<file path="src/rtl/pulse_delay_gen_if.sv">
// pulse_delay_gen_if: control/status bundle between a delay-generator user and pulse_delay_gen
interface pulse_delay_gen_if #(
  parameter int COARSE_BIT = 4,
  parameter int FINE_BIT   = 4
);
  logic                         LOAD;
  logic [COARSE_BIT+FINE_BIT-1:0] TIME;
  logic                         START;
  logic                         ABORT;
  logic                         PULSE;
  logic [FINE_BIT-1:0]          FINE_SEL;
  logic                         BUSY;
  logic                         ARMED_O;
  logic                         DONE;
  logic [7:0]                   MISSED;
  modport master (output LOAD, TIME, START, ABORT, input PULSE, FINE_SEL, BUSY, ARMED_O, DONE, MISSED);
  modport slave  (input LOAD, TIME, START, ABORT, output PULSE, FINE_SEL, BUSY, ARMED_O, DONE, MISSED);
endinterface

</file>
<file path="src/rtl/pulse_delay_gen.sv">
// pulse_delay_gen: emits PULSE a loaded number of clocks after a START rise, fine tap select on FINE_SEL
module pulse_delay_gen #(
  parameter int COARSE_BIT  = 4,
  parameter int FINE_BIT    = 4,
  parameter int PULSE_WIDTH = 2,
  parameter int REARM       = 0
) (
  input logic CLK,
  input logic RST,
  pulse_delay_gen_if.slave bus
);
  localparam int TW = COARSE_BIT + FINE_BIT;
  localparam int WW = $clog2(PULSE_WIDTH + 1);
  typedef enum logic [1:0] {IDLE, ARMED, COUNT, FIRE} state_t;
  state_t state, state_n;
  logic [TW-1:0] tim, tim_n;
  logic [COARSE_BIT-1:0] cnt, cnt_n, coarse;
  logic [WW-1:0] wcnt, wcnt_n;
  logic pulse, pulse_n, done, done_n, start_d, rise, busy;
  logic [7:0] missed, missed_n;
  assign coarse = tim[TW-1:FINE_BIT];
  assign rise = bus.START & ~start_d;
  assign busy = (state == COUNT) || (state == FIRE);
  always_comb begin
    state_n  = state;
    tim_n    = tim;
    cnt_n    = cnt;
    wcnt_n   = wcnt;
    pulse_n  = pulse;
    done_n   = 1'b0;
    missed_n = (rise && busy && missed != 8'hFF) ? missed + 8'd1 : missed;
    if (bus.ABORT) begin
      state_n = IDLE;
      pulse_n = 1'b0;
    end else begin
      case (state)
        IDLE: if (bus.LOAD) begin
          tim_n   = bus.TIME;
          state_n = ARMED;
        end
        ARMED: if (rise) begin
          state_n = COUNT;
          cnt_n   = '0;
        end else if (bus.LOAD) tim_n = bus.TIME;
        COUNT: if (cnt == coarse) begin
          state_n = FIRE;
          pulse_n = 1'b1;
          wcnt_n  = WW'(1);
        end else cnt_n = cnt + 1'b1;
        FIRE: if (wcnt == WW'(PULSE_WIDTH)) begin
          pulse_n = 1'b0;
          done_n  = 1'b1;
          state_n = IDLE;
          if (REARM != 0) state_n = ARMED;
        end else wcnt_n = wcnt + 1'b1;
        default: state_n = IDLE;
      endcase
    end
  end
  always_ff @(posedge CLK or posedge RST) begin
    if (RST) begin
      state   <= IDLE;
      tim     <= '0;
      cnt     <= '0;
      wcnt    <= '0;
      pulse   <= 1'b0;
      done    <= 1'b0;
      missed  <= '0;
      start_d <= 1'b0;
    end else begin
      state   <= state_n;
      tim     <= tim_n;
      cnt     <= cnt_n;
      wcnt    <= wcnt_n;
      pulse   <= pulse_n;
      done    <= done_n;
      missed  <= missed_n;
      start_d <= bus.START;
    end
  end
  assign bus.PULSE    = pulse;
  assign bus.DONE     = done;
  assign bus.FINE_SEL = tim[FINE_BIT-1:0];
  assign bus.BUSY     = busy;
  assign bus.ARMED_O  = (state == ARMED);
  assign bus.MISSED   = missed;
endmodule

</file>
<file path="src/flat_wrapper.sv">
// flat-port wrapper written by rule: the top's interface ports become plain ports
module pulse_delay_gen_flat 
#(
  parameter int COARSE_BIT  = 4,
  parameter int FINE_BIT    = 4,
  parameter int PULSE_WIDTH = 2,
  parameter int REARM       = 0
)
  (CLK, RST, bus_LOAD, bus_TIME, bus_START, bus_ABORT, bus_PULSE, bus_FINE_SEL, bus_BUSY, bus_ARMED_O, bus_DONE, bus_MISSED);
  pulse_delay_gen_if #(.COARSE_BIT(COARSE_BIT), .FINE_BIT(FINE_BIT)) bus_i ();
  input logic CLK;
  input logic RST;
  input wire logic [$bits(bus_i.LOAD)-1:0] bus_LOAD;
  input wire logic [$bits(bus_i.TIME)-1:0] bus_TIME;
  input wire logic [$bits(bus_i.START)-1:0] bus_START;
  input wire logic [$bits(bus_i.ABORT)-1:0] bus_ABORT;
  output wire logic [$bits(bus_i.PULSE)-1:0] bus_PULSE;
  output wire logic [$bits(bus_i.FINE_SEL)-1:0] bus_FINE_SEL;
  output wire logic [$bits(bus_i.BUSY)-1:0] bus_BUSY;
  output wire logic [$bits(bus_i.ARMED_O)-1:0] bus_ARMED_O;
  output wire logic [$bits(bus_i.DONE)-1:0] bus_DONE;
  output wire logic [$bits(bus_i.MISSED)-1:0] bus_MISSED;
  assign bus_i.LOAD = bus_LOAD;
  assign bus_i.TIME = bus_TIME;
  assign bus_i.START = bus_START;
  assign bus_i.ABORT = bus_ABORT;
  assign bus_PULSE = bus_i.PULSE;
  assign bus_FINE_SEL = bus_i.FINE_SEL;
  assign bus_BUSY = bus_i.BUSY;
  assign bus_ARMED_O = bus_i.ARMED_O;
  assign bus_DONE = bus_i.DONE;
  assign bus_MISSED = bus_i.MISSED;
  pulse_delay_gen #(.COARSE_BIT(COARSE_BIT), .FINE_BIT(FINE_BIT), .PULSE_WIDTH(PULSE_WIDTH), .REARM(REARM)) u_core (.CLK(CLK), .RST(RST), .bus(bus_i));
endmodule
</file>
<file path="config.mk">
export PLATFORM = asap7
export DESIGN_NAME = pulse_delay_gen_flat
export DESIGN_NICKNAME = d
export VERILOG_FILES = /design/src/rtl/pulse_delay_gen_if.sv /design/src/rtl/pulse_delay_gen.sv /design/src/flat_wrapper.sv
export SDC_FILE = /design/constraint.sdc
export NUM_CORES = 1
export LEC_CHECK = 0
export ABC_AREA = 1
export CAP_MARGIN = 0
export CORE_MARGIN = 1.5
export CORE_UTILIZATION = 67
export CORNER = BC
export CTS_CLUSTER_SIZE = 30
export DETAILED_ROUTE_END_ITERATION = 12
export DONT_BUFFER_PORTS = 1
export PLACE_DENSITY = 0.84
export SKIP_LAST_GASP = 1
export SYNTH_ARGS = -nofsm -noshare
export SYNTH_HDL_FRONTEND = slang
export SYNTH_SLANG_ARGS = --single-unit
</file>
<file path="constraint.sdc">
# times in ps, capacitances in fF
create_clock -name CLK -period 522 [get_ports CLK]
set_input_delay 130.5 -clock CLK [delete_from_list [all_inputs] [get_ports CLK]]
set_output_delay 130.5 -clock CLK [all_outputs]
set_load 1 [all_outputs]
</file>
==> results.py, run 1 <==
metrics = {
    "synthesis": {
        "netlist_area_um2": 24.7,
        "synth_cell_types": 24,
        "ys_seq_elements": 27,
        "ys_seq_area_share_pct": 41.4,
        "ys_warn_count": 1,
        "synth.top_cell.area_share_pct": 41.4,
        "synthCells": 178,
        "yosys.area.top_type": "DFFASRHQNx1",
        "avgSynthCellArea_um2": 0.139,
        "yosys-top-cells-area": "DFFASRHQNx1 (41%), NOR2x1 (9.6%), NAND2x1 (7.1%), XOR2x2 (5.8%), AOI21x1 (5.2%)",
    },
    "clock_network": {
        "cts_resized": 0,
        "clk_pin_slew_ps": 32,
        "cts_buffer_depth": 2,
        "cts_made_buffers": 3,
        "root_buffer": "BUFx2",
        "clock_sinks": 27,
        "htree_levels": 1,
        "cts_tree": "built",
        "cts_setup_buffers": 0,
        "holdBufCountCts": 0,
        "insertion_delay_ps": 38,
    },
    "floorplanning": {
        "fp.dieH_um": 9.08,
        "dieArea_um2": 82.4,
        "ioPinCount": 29,
        "initial_core_util_pct": 68.8,
        "die_w_um": 9.08,
        "fp.coreArea_um2": 35.9,
        "rows": 22,
    },
    "route": {
        "route.m3.wl_um": 188,
        "drtAntennaViolNets": 0,
        "via_per_inst": 5.94,
        "dr.max_layer_used": "M5",
        "wl_per_cell_um": 1.53,
        "drc_errors": 0,
        "wl_um": 367,
        "drt_first_iter_violations": 10,
        "via_count": 1426,
        "wl_m4_um": 42,
        "drt-m2-wl_um": 118,
        "dr.pass1.iters": 2,
    },
    "power_and_ir_drop": {
        "combPwrFrac_pct": 49.4,
        "pwr-share-clk_pct": 11.4,
        "p_sw_mw": 0.161,
        "power_frac_seq_pct": 39.2,
        "pwr_density_cell_mw_per_mm2": 14800,
        "p_leak_nw": 12.1,
        "ir_drop_v": 0.00388,
        "power.internal_mw": 0.226,
        "sw_frac_of_total_pct": 41.7,
        "power_mw": 0.387,
    },
    "finish": {
        "multiInputGateArea_um2": 11.8,
        "layout-drive-gt1-share_pct": 15.8,
        "fin_nets": 210,
        "final_core_util_pct": 72.8,
        "register_area_um2": 10.2,
        "n_antenna_cell": 0,
        "syn_to_final_growth_pct": 5.84,
        "num-fill-cells": 196,
    },
    "setup_path": {
        "crit_required_ps": 392,
        "cp_max_fo": 9,
        "critPathBufInv": 1,
        "startpoint_type": "register",
        "cp_slowest_cell": "DFFASRHQNx1",
        "path_cells": "INVx11 -> NOR2x2",
        "cp_data_arrival_time_ps": 158,
        "critical_path.top_delay_family": "flip-flops",
        "slowest_delay_ps": 87,
        "worstSetupPathType": "reg2out",
        "end_kind": "output port",
    },
    "timing": {
        "fmax_mhz": 3470,
        "period_share_pct": 55.2,
        "rsz0062_at_grt": "false",
        "max_slew_margin_pct": 48.4,
        "setup_violations": 0,
        "hold_viol": 0,
        "finClkSkew_ps": 4.55,
        "period_minus_slack_ps": 288,
        "tightest_slew_ps": 165,
        "final.setup.tns_ps": 0,
        "finalMaxSlewViolations": 0,
    },
    "placement": {
        "hpwl_um": 300,
        "portBuffers": 0,
        "gp_congestion": 0.506,
    },
    "global_routing": {
        "grt_pass1_wl_um": 617,
        "grt_max_degree": 28,
        "grt_pass1_vias": 1421,
        "grt_remaining_overflow": 0,
        "grtUsageTotal_pct": 5.94,
    },
    "outcome": {
        "status": "completed",
    },
    "flow_run": {
        "maxCapViolCount": 0,
    },
    "worst_hold_path": {
        "hp-class": "reg2reg",
    },
}
## power by group through the flow
stage          clock (mW)  combinational (mW)  sequential (mW)
3_5_place_dp            0               0.191            0.154
2_1_floorplan           0               0.215            0.136
6_report           0.0441               0.191            0.152
5_1_grt            0.0458               0.200            0.155
3_3_place_gp            0               0.187            0.153
4_1_cts            0.0444               0.192            0.152
## synthesized netlist by cell type
master / instances
DFFASRHQNx1: 27
NOR2x1: 27
INVx1: 24
NAND2x1: 20
AO21x1: 11
AOI21x1: 11
XOR2x2: 9
OAI21x1: 8
AND3x1: 7
BUFx2: 6
XNOR2x2: 5
AND2x2: 4
OA21x2: 4
AO21x2: 2
BUFx12f: 2
BUFx3: 2
BUFx6f: 2
INVx11: 1
NAND2x2: 1
NOR2x2: 1
NOR3x1: 1
OR4x1: 1
OR5x1: 1
TIEHIx1: 1
## metal layers
metal  vias up  global-route usage [%]
M1         553                       -
M2         770                    11.3
M3          83                    12.9
M4          20                    2.67
M5           0                    1.98
M6           0                       0
M7           -                       0
## sequential cells by signal, indices dropped and copies added (netlist names)
name               count
u_core.bus.MISSED      8
u_core.cnt             4
u_core.bus.PULSE       1
u_core.tim             8
u_core.state           2
u_core.bus.DONE        1
u_core.start_d         1
u_core.wcnt            2
## worst register-to-register path, stage by stage (launching register included)
cell	delay, ps
DFFASRHQNx1	87
INVx11	18
NOR2x2	15
NAND2x2	15
AND3x1	57
AO21x2	32
## area by class of cell
cell class                      count  area share (%)
Clock buffer                        4            1.73
Tie cell                           27            4.51
Inverter                           25            4.74
Tap cell                           44            4.90
Multi-Input combinational cell    113            45.0
Sequential cell                    27            39.1
## cell usage in the layout (no fill, tap or decap), drive strengths merged
| cell | netlist | routed |
|---|---|---|
| AND2 | 4 | 4 |
| AND3 | 7 | 7 |
| AO21 | 13 | 13 |
| AOI21 | 11 | 11 |
| BUF | 12 | 4 |
| DFFASRHQN | 27 | 27 |
| INV | 25 | 25 |
| NAND2 | 21 | 21 |
| NOR2 | 28 | 28 |
| NOR3 | 1 | 1 |
| OA21 | 4 | 4 |
| OAI21 | 8 | 8 |
| OR4 | 1 | 1 |
| OR5 | 1 | 1 |
| TIEHI | 1 | 27 |
| XNOR2 | 5 | 5 |
| XOR2 | 9 | 9 |
## cell families (layout without fill, tap and decap cells)
| kind of cell | Yosys count | after routing | share of synthesized area (%) |
|---|---|---|---|
| flip-flops | 27 | 27 | 41.4 |
| buffers and inverters | 37 | 29 | 10.8 |
| other | 1 | 27 | 0.177 |
| XOR/XNOR | 14 | 14 | 9.08 |
| AND/OR/NAND/NOR | 63 | 63 | 23.2 |
| AO/OA/AOI/OAI | 36 | 36 | 15.3 |
## final timing paths
check,startpoint,end,slack [ps],cells after the start
worst max-delay path,u_core.state[1]$_DFFE_PP0P_,bus_ARMED_O,234,2
worst min-delay path,u_core.bus.MISSED[7]$_DFFE_PP0P_,u_core.bus.MISSED[7]$_DFFE_PP0P_,42,1
worst max register to register,u_core.state[1]$_DFFE_PP0P_,u_core.tim[0]$_DFFE_PP0P_,287,5
worst min register to register,u_core.bus.MISSED[7]$_DFFE_PP0P_,u_core.bus.MISSED[7]$_DFFE_PP0P_,42,1
max in group asynchronous,RST,u_core.wcnt[0]$_DFFE_PP0P_,377,1
min in group asynchronous,RST,u_core.tim[2]$_DFFE_PP0P_,117,1
## metrics by stage
step	instance area, um2	setup WS [ps]	std cells	hold WS (ps)
after CTS	26.2	235	240	42.4
after floorplan	25.9	273	204	39.7
after global placement	25.7	251	236	41.1
after detailed placement	25.7	249	236	42.0
after global routing	26.2	230	240	43.6
final	26.2	234	240	42.2
No activity file was read; power rests on OpenSTA's default activity.
==> run 2, diff against run 1 <==
Settings changed: CORE_UTILIZATION 67 to 56, PLACE_DENSITY 0.84 to 0.75.
Clock period 522 ps to 260 ps, I/O delays scaled along.
==> results.py, run 2 (synthesis results as in run 1) <==
metrics = {
    "route": {
        "dr.pass1.iters": 2,
        "wl_m4_um": 57,
        "drt-m2-wl_um": 118,
        "drc_errors": 0,
        "wl_per_cell_um": 1.50,
        "route.m3.wl_um": 176,
        "wl_um": 370,
        "drtAntennaViolNets": 0,
        "via_count": 1457,
        "drt_first_iter_violations": 31,
        "via_per_inst": 5.90,
    },
    "setup_path": {
        "cp_slowest_cell": "DFFASRHQNx1",
        "cp_max_fo": 6,
        "critPathBufInv": 1,
        "worstSetupPathType": "reg2out",
        "cp_data_arrival_time_ps": 144,
        "crit_required_ps": 195,
        "path_cells": "INVx11 -> NOR2x2",
        "critical_path.top_delay_family": "flip-flops",
        "startpoint_type": "register",
        "slowest_delay_ps": 78,
        "end_kind": "output port",
    },
    "worst_hold_path": {
        "hp-class": "in2reg",
    },
    "global_routing": {
        "grt_pass1_wl_um": 618,
        "grt_max_degree": 28,
        "grt_pass1_vias": 1419,
        "grtUsageTotal_pct": 5.24,
        "grt_remaining_overflow": 0,
    },
    "clock_network": {
        "cts_made_buffers": 3,
        "clock_sinks": 27,
        "holdBufCountCts": 0,
        "insertion_delay_ps": 37,
        "htree_levels": 1,
        "cts_resized": 0,
        "cts_tree": "built",
        "clk_pin_slew_ps": 32,
        "cts_setup_buffers": 0,
        "cts_buffer_depth": 2,
        "root_buffer": "BUFx2",
    },
    "floorplanning": {
        "ioPinCount": 29,
        "fp.dieH_um": 9.65,
        "initial_core_util_pct": 57.9,
        "die_w_um": 9.65,
        "dieArea_um2": 93.0,
        "rows": 24,
        "fp.coreArea_um2": 42.7,
    },
    "timing": {
        "rsz0062_at_grt": "false",
        "tightest_slew_ps": 162,
        "finClkSkew_ps": 3.49,
        "period_share_pct": 80.3,
        "period_minus_slack_ps": 209,
        "max_slew_margin_pct": 49.4,
        "final.setup.tns_ps": 0,
        "fmax_mhz": 4790,
        "finalMaxSlewViolations": 0,
        "hold_viol": 0,
        "setup_violations": 0,
    },
    "placement": {
        "placed_area_um2": 26.1,
        "portBuffers": 0,
        "hpwl_um": 301,
        "gp_congestion": 0.503,
    },
    "power_and_ir_drop": {
        "ir_drop_v": 0.00515,
        "p_leak_nw": 12.2,
        "pwr_density_cell_mw_per_mm2": 28800,
    },
    "finish": {
        "layout-drive-gt1-share_pct": 17.1,
        "fin_nets": 213,
        "final_cell_mix": "NOR2x1 (27), DFFASRHQNx1 (27), TIEHIx1 (27)",
        "n_antenna_cell": 0,
        "syn_to_final_growth_pct": 6.72,
        "num-fill-cells": 230,
        "final_area_um2": 26.4,
    },
    "flow_run": {
        "maxCapViolCount": 0,
    },
    "outcome": {
        "status": "completed",
    },
}
run 2: cell types whose count changed in the layout (fill, tap and decap cells not counted), sizes merged:
cell / previous run / this run
BUF: 4 / 7
run 2: stage by stage:
stage / utilization [%] / hold WS, ps / power, mW / std cells / setup WS [ps]
2_1_floorplan: - / 39.7 / 0.705 / 204 / 73.6
6_report: 61.8 / 14.3 / 0.760 / 247 / 51.2
3_3_place_gp: 61.1 / 41.5 / 0.696 / 243 / 59.5
4_1_cts: 61.8 / 13.6 / 0.765 / 247 / 50.6
5_1_grt: 61.8 / 11.7 / 0.791 / 247 / 46.2
3_5_place_dp: 61.1 / 41.5 / 0.701 / 243 / 57.0
run 2: final cells by class:
cell class	instances	area [um2]	area share [%]
multi-input cells	113	11.8	44.6
inverters	25	1.24	4.70
well taps	48	1.40	5.30
tie cells	27	1.18	4.48
repair buffers	3	0.262	0.994
flip-flops and latches	27	10.2	38.8
clock buffers	4	0.292	1.10
run 2: worst paths after layout:
check,end,slack (ps),from,cells after the start
worst max-delay path,bus_ARMED_O,51,u_core.state[1]$_DFFE_PP0P_,2
worst min-delay path,u_core.start_d$_DFF_PP0_,14,bus_START,0
worst max register to register,u_core.bus.MISSED[0]$_DFFE_PP0P_,52,u_core.bus.MISSED[1]$_DFFE_PP0P_,6
worst min register to register,u_core.bus.MISSED[7]$_DFFE_PP0P_,42,u_core.bus.MISSED[7]$_DFFE_PP0P_,1
max in group asynchronous,u_core.cnt[2]$_DFFE_PP0P_,182,RST,1
min in group asynchronous,u_core.tim[4]$_DFFE_PP0P_,52,RST,1
run 2: report_power, final:
group | internal (mW) | switching (mW) | total, mW | leakage (nW)
clock | 0.0207 | 0.0448 | 0.0655 | 0.174
sequential | 0.219 | 0.0739 | 0.293 | 2.99
combinational | 0.199 | 0.203 | 0.401 | 8.99
total | 0.438 | 0.321 | 0.760 | 12.2
run 2: layer usage:
metal,vias up,share of wire (%),GRT usage [%]
M1,559,-,-
M2,794,32,10.1
M3,88,48,10.4
M4,16,15,3.33
M5,0,4.9,1.82
M6,0,0,0
M7,-,0,0
